[src/rtl/uart_rx_ctrl.sv]
// uart_rx_ctrl: oversampling 8N1 UART receiver behind a 2-FF input synchroniser.
// Each good frame updates data_o with a one-cycle data_v_o strobe; a low stop bit pulses frame_err_o.
module uart_rx_ctrl #(
   parameter int CLKS_PER_BIT    = 16,
   parameter int UART_DATA_WIDTH = 8
) (
   input  logic                       clk_i,
   input  logic                       rst_n_i,
   input  logic                       rx_i,
   output logic [UART_DATA_WIDTH-1:0] data_o,
   output logic                       data_v_o,
   output logic                       frame_err_o,
   output logic                       busy_o
);

   localparam int CW = $clog2(CLKS_PER_BIT);
   localparam int IW = (UART_DATA_WIDTH > 1) ? $clog2(UART_DATA_WIDTH) : 1;
   localparam logic [CW-1:0] HALF_LAST = CW'(CLKS_PER_BIT / 2 - 1);
   localparam logic [CW-1:0] BIT_LAST  = CW'(CLKS_PER_BIT - 1);
   localparam logic [IW-1:0] IDX_LAST  = IW'(UART_DATA_WIDTH - 1);

   typedef enum logic [2:0] {
      S_BREAK,
      S_IDLE,
      S_START,
      S_DATA,
      S_STOP
   } state_e;

   state_e                     state_q, state_d;
   logic [CW-1:0]              bit_ctr_q, bit_ctr_d;
   logic [IW-1:0]              bit_idx_q, bit_idx_d;
   logic [UART_DATA_WIDTH-1:0] sh_q, sh_d;
   logic [UART_DATA_WIDTH-1:0] data_d;
   logic                       data_v_d, frame_err_d;
   logic                       rx_meta, rx_s;

   // NOTE: the synchroniser resets to the idle level so reset release never mimics a start bit.
   always_ff @(posedge clk_i or negedge rst_n_i) begin
      if (!rst_n_i) begin
         rx_meta <= 1'b1;
         rx_s    <= 1'b1;
      end else begin
         rx_meta <= rx_i;
         rx_s    <= rx_meta;
      end
   end

   // NOTE: every signal gets a default before the case so no path leaves it unassigned (no latches).
   always_comb begin
      state_d     = state_q;
      bit_ctr_d   = bit_ctr_q;
      bit_idx_d   = bit_idx_q;
      sh_d        = sh_q;
      data_d      = data_o;
      data_v_d    = 1'b0;
      frame_err_d = 1'b0;
      case (state_q)
         S_BREAK: begin
            if (rx_s) state_d = S_IDLE;
         end
         S_IDLE: begin
            if (!rx_s) begin
               state_d   = S_START;
               bit_ctr_d = '0;
            end
         end
         S_START: begin
            if (bit_ctr_q == HALF_LAST) begin
               bit_ctr_d = '0;
               bit_idx_d = '0;
               state_d   = rx_s ? S_IDLE : S_DATA;
            end else begin
               bit_ctr_d = bit_ctr_q + 1'b1;
            end
         end
         S_DATA: begin
            if (bit_ctr_q == BIT_LAST) begin
               bit_ctr_d = '0;
               sh_d      = {rx_s, sh_q[UART_DATA_WIDTH-1:1]};
               if (bit_idx_q == IDX_LAST) state_d = S_STOP;
               else                       bit_idx_d = bit_idx_q + 1'b1;
            end else begin
               bit_ctr_d = bit_ctr_q + 1'b1;
            end
         end
         S_STOP: begin
            if (bit_ctr_q == BIT_LAST) begin
               bit_ctr_d = '0;
               if (rx_s) begin
                  data_d   = sh_q;
                  data_v_d = 1'b1;
                  state_d  = S_IDLE;
               end else begin
                  frame_err_d = 1'b1;
                  state_d     = S_BREAK;
               end
            end else begin
               bit_ctr_d = bit_ctr_q + 1'b1;
            end
         end
         default: state_d = S_BREAK;
      endcase
   end

   // NOTE: state is updated with non-blocking assignments so all flops see pre-edge values.
   always_ff @(posedge clk_i or negedge rst_n_i) begin
      if (!rst_n_i) begin
         state_q     <= S_BREAK;
         bit_ctr_q   <= '0;
         bit_idx_q   <= '0;
         sh_q        <= '0;
         data_o      <= '0;
         data_v_o    <= 1'b0;
         frame_err_o <= 1'b0;
      end else begin
         state_q     <= state_d;
         bit_ctr_q   <= bit_ctr_d;
         bit_idx_q   <= bit_idx_d;
         sh_q        <= sh_d;
         data_o      <= data_d;
         data_v_o    <= data_v_d;
         frame_err_o <= frame_err_d;
      end
   end

   assign busy_o = (state_q == S_START) || (state_q == S_DATA) || (state_q == S_STOP);

endmodule

[config.mk]
export PLATFORM = ihp-sg13g2
export DESIGN_NAME = uart_rx_ctrl
export DESIGN_NICKNAME = d
export VERILOG_FILES = /design/src/rtl/uart_rx_ctrl.sv
export SDC_FILE = /design/constraint.sdc
export NUM_CORES = 1
export LEC_CHECK = 0
export ABC_AREA = 1
export ABC_CLOCK_PERIOD_IN_PS = 3100
export BUFFER_PORTS_ARGS = -buffer_cell sg13g2_buf_2
export CAP_MARGIN = 40
export CORE_MARGIN = 20
export CORE_UTILIZATION = 54
export DETAILED_ROUTE_END_ITERATION = 7
export PLACE_DENSITY_LB_ADDON = 0.12
export SYNTH_ARGS = -nofsm -noshare
export SYNTH_HDL_FRONTEND = slang
export SYNTH_SLANG_ARGS = --single-unit
[constraint.sdc]
create_clock -name clk_i -period 3.1 [get_ports clk_i]
set_clock_uncertainty 0.1 [all_clocks]
set_input_delay 0.31 -clock clk_i [delete_from_list [all_inputs] [get_ports clk_i]]
set_output_delay 0.31 -clock clk_i [all_outputs]
set_load 0.02 [all_outputs]
==> metrics.yaml, run 1 <==
run_status:
  status: "finished clean"
global_route:
  antenna_found_initial: 0
  grt_usage: 0.04913
  grt_pass1_wl_mm: 5.932
  grt_pass1_vias: 1085
  grt_max_degree: 9
  grt_overflow: 0
route:
  drt_iter0_markers: 43
  vias: 1051
  wire_per_inst_um: 19.97
  viasPerCell: 5.775
  wirelength_mm: 3.634
  antenna_left: 0
  dr.pass1.iters: 4
  drc: 0
floorplanning:
  die_h_um: 107.9
  initial_core_util: 0.5720
  coreArea_mm2: 0.004349
  tapCellCount: 0
  ioPinCount: 14
  die_area_mm2: 0.01164
  die_x_um: 107.9
  row_count: 17
layout:
  areaGrowthSynthToFinish_pct: 9.263
  nets: 185
  drive_gt1_frac: 0.1758
  mostFrequentLayoutCell: "dfrbpq_1"
  final_cell_mix: "dfrbpq_1 (30), nand2_1 (29), buf_2 (22), inv_1 (20), o21ai_1 (19)"
  antennaDiodeCount: 0
clock_network:
  cts_resized: 0
  insertion_delay_ns: 0.23
  cts_max_path_buffers: 2
  cts_sinks: 30
  htreeDepth: 3
  cts_tree: "built"
  post-cts-setup-buffers: 0
  cts_hold_buf: 0
  clk_pin_slew_ns: 0.05
  cts_buffers: 9
  cts-root-buf: "buf_2"
synthesis:
  ys_warn_count: 1
  synth_area_leaders: "dfrbpq_1 (59%), nand2_1 (8.5%), o21ai_1 (6.9%)"
  ys_seq_elements: 30
  synthesis.nets: 155
  synthCells: 152
  synth_top_area_cell: "dfrbpq_1"
  netlist-cell-type-count: 20
  synth_top_area_share: 0.5908
  yosysSeqAreaShare: 0.5908
  synth.avg_cell_area_um2: 16.37
  synth_area_mm2: 0.002488
placement:
  hpwl_mm: 2.734
  post-place-ws_ns: 1.774
  gp_congestion: 0.4909
  port_buffers: 13
power:
  pwr_density_cell_mw_per_mm2: 369.5
  p_leak_nw: 113.8
  peakVddDrop_mv: 4.183
setup_path:
  cp.required_ns: 2.69
  worstPathArrival_ns: 0.96
  critPathMaxFanout: 6
  rrSetupSlack_ns: 1.75
  r2r-start: "state_q[1]$_DFFE_PN0P_"
  cp-start-kind: "register"
  startpoint: "state_q[1]$_DFFE_PN0P_"
  end_kind: "primary output"
  crit_type: "register to primary output"
sta:
  finalSetupTns_ns: 0
  drv_fanout: 0
  fin_ws_ns: 1.730
  slew_violations: 0
  finalCriticalPeriod_ns: 1.370
  worst_pin_slew_ns: 0.2795
  slew_headroom: 0.8885
  fmax_mhz: 730.1
  setup_viol: 0
  rsz0062_at_grt: "no"
  finalCritPeriodShare: 0.4418
  hold_viol: 0
job:
  max-cap-violations: 0
hold_path:
  min_from: "rx_i"
  holdCritPathClass: "input pin to register"
-- routing by layer --
| layer | global-route usage | vias to the layer above | wire length (µm) |
|---|---|---|---|
| Metal5 | 0 | - | 0 |
| Metal4 | 0 | 0 | 55 |
| Metal3 | 0.07999 | 14 | 1664 |
| Metal2 | 0.1215 | 467 | 1913 |
| Metal1 | - | 570 | - |
-- report_power, final --
part / switching (mW) / internal (mW)
logic: 0.149 / 0.0827
registers: 0.0291 / 0.602
clock network: 0.0833 / 0.0586
total: 0.261 / 0.743
-- state kept, by name (all words and copies together) (netlist names) --
| name | cells |
|---|---|
| data_o | 8 |
| bit_ctr_q | 4 |
| data_v_o | 1 |
| bit_idx_q | 3 |
| frame_err_o | 1 |
| rx_meta | 1 |
| rx_s | 1 |
| sh_q | 8 |
| state_q | 3 |
-- per-stage QoR --
stage / total power, mW / hold WS (ns) / cells / area [µm²] / utilization
global placement: 0.8606 / 0.08491 / 171 / 2625 / 0.6037
finish: 1.004 / 0.08904 / 182 / 2718 / 0.6249
global route: 1.063 / 0.06642 / 182 / 2718 / 0.6249
detailed placement: 0.8684 / 0.08873 / 171 / 2625 / 0.6037
floorplan: 0.8118 / 0.08358 / 152 / 2488 / -
CTS: 1.009 / 0.08350 / 182 / 2718 / 0.6249
-- critical path, cell delays in order (launching register included) --
cell	delay, ns
dfrbpq_1	0.24
nor3_1	0.19
inv_1	0.10
o21ai_1	0.06
buf_2	0.13
-- synth_stat cells --
master    instances
nand2_1          29
nor2b_1           2
nand3_1           8
xor2_1            1
inv_4             2
nor3_1            2
buf_4             1
inv_2             1
dfrbpq_1         30
nor2_1           15
inv_1            18
o21ai_1          19
nor2_2            3
mux2_1            1
nand2b_1          3
nor2b_2           1
buf_8             1
nand2_2           2
a21oi_1          12
nor3_2            1
-- worst paths after layout --
kind                                               to  cells past startpoint
min in group asynchronous         sh_q[6]$_DFFE_PN0P_                      2
worst max-delay path                           busy_o                      4
worst min-delay path                rx_meta$_DFF_PN1_                      2
worst min register to register         rx_s$_DFF_PN1_                      0
worst max register to register  data_o[7]$_DFFE_PN0P_                      7
max in group asynchronous              rx_s$_DFF_PN1_                      3
-- logic make-up after synthesis --
| group | count (synthesis) | share of synthesized area |
|---|---|---|
| AO/OA/AOI/OAI | 31 | 0.1131 |
| multiplexers | 1 | 0.007294 |
| AND/OR/NAND/NOR | 66 | 0.2166 |
| flip-flops | 30 | 0.5908 |
| XOR/XNOR | 1 | 0.005835 |
| buffers and inverters | 23 | 0.06637 |
-- cell type report --
class                   count  area, µm²
multi-input cells          99      852.8
flip-flops and latches     30       1470
repair buffers             21      176.0
clock buffers               9      81.65
fillers                   225       1631
clock inverters             2      10.89
inverters                  21      127.0
Power figures use the tool's default switching activity.
==> run 2, diff against run 1 <==
ABC_AREA = 0   (was 1)
ABC_CLOCK_PERIOD_IN_PS = 1400   (was 3100)
clock period = 1.4 ns   (was 3.1 ns; I/O delays follow)
==> metrics.yaml, run 2 <==
run_status:
  status: "finished clean"  # unchanged
global_route:
  gr-usage-metal3: 0.07120  # was 0.07999
  use_metal2: 0.1441  # was 0.1215
  use_metal4: 0  # unchanged
  antenna_found_initial: 0  # unchanged
  grt_max_degree: 9  # unchanged
  grt_pass1_vias: 1122  # was 1085
  grt_pass1_wl_mm: 6.840  # was 5.932 mm
  grt_usage: 0.05142  # was 0.04913
  grt_overflow: 0  # unchanged
  grt_busiest_layer: "Metal2"  # unchanged
sta:
  hold_viol: 0  # unchanged
  hold_slack_ns: 0.06937  # was 0.08904 ns
  finalCriticalPeriod_ns: 1.245
  slew_violations: 0  # unchanged
  fmax_mhz: 803.1
  drv_fanout: 0  # unchanged
  finalCritPeriodShare: 0.8894
  slew_headroom: 0.9091  # was 0.8885
  rsz0062_at_grt: "no"  # unchanged
  finalSetupTns_ns: 0  # unchanged
  fin_ws_ns: 0.1548  # was 1.730 ns
  setup_viol: 0  # unchanged
  worst_pin_slew_ns: 0.2278  # was 0.2795 ns
layout:
  layout.cells.non_filler: 175  # was 182
  final_cell_mix: "dfrbpq_1 (30), buf_1 (18), o21ai_1 (14), buf_2 (13), buf_4 (10)"  # was dfrbpq_1 (30), nand2_1 (29), buf_2 (22), inv_1 (20), o21ai_1 (19)
  seq_area_mm2: 0.001470  # unchanged
  final.fill_count: 206  # was 225
  drive_gt1_frac: 0.1886  # was 0.1758
  multi_input_area_mm2: 0.001072  # was 852.8 µm²
  mostFrequentLayoutCell: "dfrbpq_1"  # unchanged
  nets: 178  # was 185
  antennaDiodeCount: 0  # unchanged
  utilization: 0.6652  # was 0.6249
  reg_top3: "data_o (8), sh_q (8), bit_ctr_q (4)"  # unchanged
  areaGrowthSynthToFinish_pct: 11.63  # was 9.263%
clock_network:
  clk_pin_slew_ns: 0.04  # was 0.05 ns
  insertion_delay_ns: 0.21  # was 0.23 ns
  htreeDepth: 3  # unchanged
  post-cts-setup-buffers: 0  # unchanged
  cts_hold_buf: 1  # was 0
  cts-root-buf: "buf_4"  # was buf_2
  cts_sinks: 30  # unchanged
  cts_tree: "built"  # unchanged
  cts_max_path_buffers: 2  # unchanged
  cts_buffers: 9  # unchanged
  cts_resized: 0  # unchanged
setup_path:
  end_kind: "register"  # was primary output
  cp.required_ns: 1.39  # was 2.69 ns
  worstPathArrival_ns: 1.24  # was 0.96 ns
  rr_endpoint: "data_o[2]$_DFFE_PN0P_"  # was data_o[7]$_DFFE_PN0P_
  startpoint: "bit_ctr_q[2]$_DFFE_PN0P_"  # was state_q[1]$_DFFE_PN0P_
  crit_type: "register to register"  # was register to primary output
  r2r-start: "bit_ctr_q[2]$_DFFE_PN0P_"  # was state_q[1]$_DFFE_PN0P_
  critPathMaxFanout: 8  # was 6
  rr_worst_depth: 4  # was 7
  rrSetupSlack_ns: 0.15  # was 1.75 ns
  cp-start-kind: "register"  # unchanged
synthesis:
  synthCells: 139  # was 152
  yosysMostFrequentCell: "dfrbpq_1"  # unchanged
  ys.flop_type: "dfrbpq_1"  # unchanged
  synthesis.nets: 142  # was 155
  netlist_top_cells_count: "dfrbpq_1 (30), o21ai_1 (14), nor2_1 (9)"  # was dfrbpq_1 (30), nand2_1 (29), o21ai_1 (19)
  ys_seq_elements: 30  # unchanged
  yosysSeqAreaShare: 0.5477  # was 0.5908
  synth_area_mm2: 0.002683  # was 0.002488 mm²
  synth_area_leaders: "dfrbpq_1 (55%), mux2_2 (6.0%), mux2_1 (5.4%)"  # was dfrbpq_1 (59%), nand2_1 (8.5%), o21ai_1 (6.9%)
  synth_top_area_share: 0.5477  # was 0.5908
  netlist-cell-type-count: 27  # was 20
  synth.avg_cell_area_um2: 19.31  # was 16.37 µm²
  ys_warn_count: 1  # unchanged
  synth_top_area_cell: "dfrbpq_1"  # unchanged
floorplanning:
  die_x_um: 110.5  # was 107.9 µm
  die_area_mm2: 0.01221  # was 0.01164 mm²
  ioPinCount: 14  # unchanged
  initial_core_util: 0.5959  # was 0.5720
  tapCellCount: 0  # unchanged
  row_count: 17  # unchanged
  die_h_um: 110.5  # was 107.9 µm
  coreArea_mm2: 0.004503  # was 0.004349 mm²
route:
  antenna_left: 0  # unchanged
  wirelength_mm: 4.266  # was 3.634 mm
  drc: 0  # unchanged
  drt_iter0_markers: 133  # was 43
  dr.pass1.iters: 4  # unchanged
  vias: 1165  # was 1051
  wire_per_inst_um: 24.38  # was 19.97 µm
  viasPerCell: 6.657  # was 5.775
power:
  pwr_density_cell_mw_per_mm2: 837.5  # was 369.5 mW/mm²
  peakVddDrop_mv: 6.737  # was 4.183 mV
  p_leak_nw: 113.5  # was 113.8 nW
job:
  max-cap-violations: 0  # unchanged
hold_path:
  holdCritPathClass: "input pin to asynchronous set/reset pin"  # was input pin to register
placement:
  placedCellCount: 163  # was 171
  hpwl_mm: 3.156  # was 2.734 mm
  port_buffers: 13  # unchanged
  post-place-ws_ns: 0.1633  # was 1.774 ns
  gp_congestion: 0.4769  # was 0.4909
run 2: cell types whose count changed after synthesis, sizes merged, moves of 6 or more:
cell / previous run / this run
nand2: 31 / 7
inv: 21 / 6
mux2: 1 / 16
buf: 2 / 8
nor2: 18 / 9
run 2: critical path: stages (launching register included):
cell and delay (ns):
dfrbpq_1 0.24, and4_1 0.22, nand4_1 0.17, buf_1 0.21
mux2_1 0.18
run 2: cell type report:
cell class | count | area share
timing repair buffer | 33 | 0.09328
clock buffer | 9 | 0.04361
multi-input combinational | 95 | 0.3580
inverter | 6 | 0.01090
sequential | 30 | 0.4906
clock inverter | 2 | 0.003634
run 2: layer usage:
layer   routed length, µm  part of all wire
Metal4                273             0.064
Metal5                  0                 0
Metal3               1793              0.42
Metal2               2198              0.52
run 2: how the worst max path moves through the flow:
stage,slack (ns),endpoint
floorplan,0.28,sh_q[7]$_DFFE_PN0P_
global placement,0.21,data_o[1]$_DFFE_PN0P_
detailed placement,0.16,data_o[2]$_DFFE_PN0P_
CTS,0.15,data_o[2]$_DFFE_PN0P_
global route,0.07,data_o[5]$_DFFE_PN0P_
finish,0.15,data_o[2]$_DFFE_PN0P_
run 2: per-stage QoR:
stage	cell area, µm²	power [mW]
floorplan	2684	1.951
global placement	2838	2.052
detailed placement	2838	2.069
CTS	2996	2.508
global route	2996	2.640
finish	2996	2.509
run 2: logic make-up (layout without fill, tap and decap cells):
kind of cell           after synthesis  in the layout  synth area share
buffers and inverters               14             50           0.05274
multiplexers                        16             16            0.1136
flip-flops                          30             30            0.5477
XOR/XNOR                             1              1          0.005409
AND/OR/NAND/NOR                     49             49            0.1711
AO/OA/AOI/OAI                       29             29            0.1095
run 2: report_power, final:
part	internal (mW)	total (mW)	switching [mW]
logic	0.256	0.609	0.353
registers	1.37	1.47	0.0971
clock network	0.239	0.434	0.195
==> run 3, diff against run 2 <==
CORE_UTILIZATION = 50   (was 54)
==> metrics.yaml, run 3 (synthesis gave the netlist of run 2 again) <==
setup_path:
  cp-start-kind: "register"  # unchanged
  cpPeakStageDelay_ns: 0.21  # was 0.24 ns
  rr_worst_depth: 4  # unchanged
  crit_cells: 5  # was 4
  cp_num_buf_inv: 3  # was 1
  cp_top_family: "buffers and inverters"  # was simple AND/OR/NAND/NOR gates
  cp.required_ns: 1.16  # was 1.39 ns
  critPathMaxFanout: 7  # was 8
  crit_type: "register to primary output"  # was register to register
  worstPathArrival_ns: 1.04  # was 1.24 ns
  cpMaxStageDelayCell: "dfrbpq_1"  # unchanged
  crit_path_frequent_cell: "buf_2"
  end_kind: "primary output"  # was register
  crit_chain: "buf_2 -> buf_1 -> nand2b_1 -> o21ai_1 -> buf_2"  # was and4_1 -> nand4_1 -> buf_1 -> mux2_1
clock_network:
  cts_sinks: 30  # unchanged
  post-cts-setup-buffers: 0  # unchanged
  cts_max_path_buffers: 2  # unchanged
  htreeDepth: 3  # unchanged
  cts_buffers: 9  # unchanged
  clk_pin_slew_ns: 0.04  # about the same
  cts-root-buf: "buf_4"  # unchanged
  insertion_delay_ns: 0.22  # was 0.21 ns
  cts_tree: "built"  # unchanged
global_route:
  grt_pass1_vias: 1207  # was 1122
  grt_overflow: 0  # unchanged
  grt_max_degree: 9  # unchanged
  grt_usage: 0.05217  # was 0.05142
  antenna_found_initial: 0  # unchanged
  grt_pass1_wl_mm: 7.228  # was 6.840 mm
sta:
  finalCriticalPeriod_ns: 1.275  # was 1.245 ns
  finalCritPeriodShare: 0.9108  # was 0.8894
  setup_viol: 0  # unchanged
  fmax_mhz: 784.3  # was 803.1 MHz
  slew_headroom: 0.9141  # was 0.9091
  slew_violations: 0  # unchanged
  drv_fanout: 0  # unchanged
  rsz0062_at_grt: "no"  # unchanged
  worst_pin_slew_ns: 0.2155  # was 0.2278 ns
  finalSetupTns_ns: 0  # unchanged
  hold_viol: 0  # unchanged
route:
  viasPerCell: 6.608  # was 6.657
  wire_per_inst_um: 24.79  # was 24.38 µm
  drt_iter0_markers: 92  # was 133
  wl_metal4_um: 117  # was 273 µm
  drc: 0  # unchanged
  antenna_left: 0  # unchanged
  wl_metal3_mm: 2.043  # was 1.793 mm
  wirelength_mm: 4.363  # was 4.266 mm
  vias: 1163  # was 1165
  dr.pass1.iters: 4  # unchanged
  metal2Wirelength_mm: 2.203  # was 2.198 mm
floorplanning:
  die_h_um: 113.3  # was 110.5 µm
  initial_core_util: 0.5406  # was 0.5959
  die_area_mm2: 0.01283  # was 0.01221 mm²
  coreArea_mm2: 0.004964  # was 0.004503 mm²
  ioPinCount: 14  # unchanged
  die_x_um: 113.3  # was 110.5 µm
  tapCellCount: 0  # unchanged
  row_count: 18  # was 17
layout:
  areaGrowthSynthToFinish_pct: 11.76  # was 11.63%
  mostFrequentLayoutCell: "dfrbpq_1"  # unchanged
  layout.cells.non_filler: 176  # was 175
  nets: 179  # was 178
  antennaDiodeCount: 0  # unchanged
  drive_gt1_frac: 0.1932  # was 0.1886
  reg_top3: "data_o (8), sh_q (8), bit_ctr_q (4)"  # unchanged
  final_cell_mix: "dfrbpq_1 (30), buf_1 (18), buf_2 (15), o21ai_1 (14)"  # was dfrbpq_1 (30), buf_1 (18), o21ai_1 (14), buf_2 (13), buf_4 (10)
  final.fill_count: 248  # was 206
job:
  max-cap-violations: 0  # unchanged
placement:
  placedCellCount: 164  # was 163
  gp_congestion: 0.4735  # was 0.4769
  hpwl_mm: 3.221  # was 3.156 mm
  port_buffers: 13  # unchanged
run_status:
  status: "finished clean"  # unchanged
hold_path:
  holdCritPathClass: "input pin to asynchronous set/reset pin"  # unchanged
power:
  p_leak_nw: 141.2  # was 113.5 nW
  peakVddDrop_mv: 6.404  # was 6.737 mV
  pwr_density_cell_mw_per_mm2: 842.9  # was 837.5 mW/mm²
-- run 3: worst paths after layout --
check | start | to | slack [ns]
setup / recovery | state_q[2]$_DFFE_PN0P_ | busy_o | 0.12
hold / removal | rst_n_i | data_o[1]$_DFFE_PN0P_ | 0.05
setup reg to reg | bit_ctr_q[0]$_DFFE_PN0P_ | data_o[4]$_DFFE_PN0P_ | 0.18
hold reg to reg | rx_meta$_DFF_PN1_ | rx_s$_DFF_PN1_ | 0.10
max in group asynchronous | rst_n_i | bit_idx_q[2]$_DFFE_PN0P_ | 0.86
min in group clk_i | rx_meta$_DFF_PN1_ | rx_s$_DFF_PN1_ | 0.10
-- run 3: routing by layer --
metal   share of wire  up-vias  GRT usage
Metal5              0        -          0
Metal4          0.027        0          0
Metal3           0.47       27    0.08529
Metal2           0.50      540     0.1288
Metal1              -      596          -
-- run 3: what timing repair did --
item | 4_1_cts | 5_1_grt
hold endpoints to repair | 1 | 0
resized for setup | 0 | 1
hold buffers | 1 | 0
setup endpoints to repair | 0 | 1
-- run 3: stage by stage --
stage               worst slack, ns  instance area, µm²  hold slack (ns)    util  total power [mW]
finish                       0.1249                2999          0.05239  0.6042             2.528
floorplan                    0.2849                2684          0.08358       -             1.951
global route                0.05775                2999          0.03615  0.6042             2.658
CTS                         0.08290                2997          0.04750  0.6038             2.524
global placement             0.2318                2840          0.08525  0.5720             2.061
detailed placement           0.2096                2840          0.08422  0.5720             2.076
-- run 3: power breakdown --
group	internal, mW	switching (mW)
logic	0.258	0.342
clock network	0.239	0.209
registers	1.37	0.112
total	1.86	0.663
-- run 3: final cells by class --
type / instances / area [µm²] / area share
clock inverter: 2 / 10.89 / 0.003630
inverter: 6 / 32.66 / 0.01089
multi-input combinational: 95 / 1072 / 0.3575
timing repair buffer: 34 / 283.0 / 0.09437
sequential: 30 / 1470 / 0.4900
clock buffer: 9 / 130.6 / 0.04356
-- run 3: worst reg2reg max path, stage by stage, from the launching register on --
cell and delay, ns:
dfrbpq_1 0.25, and4_1 0.23, nand4_1 0.16, buf_1 0.18
mux2_1 0.18
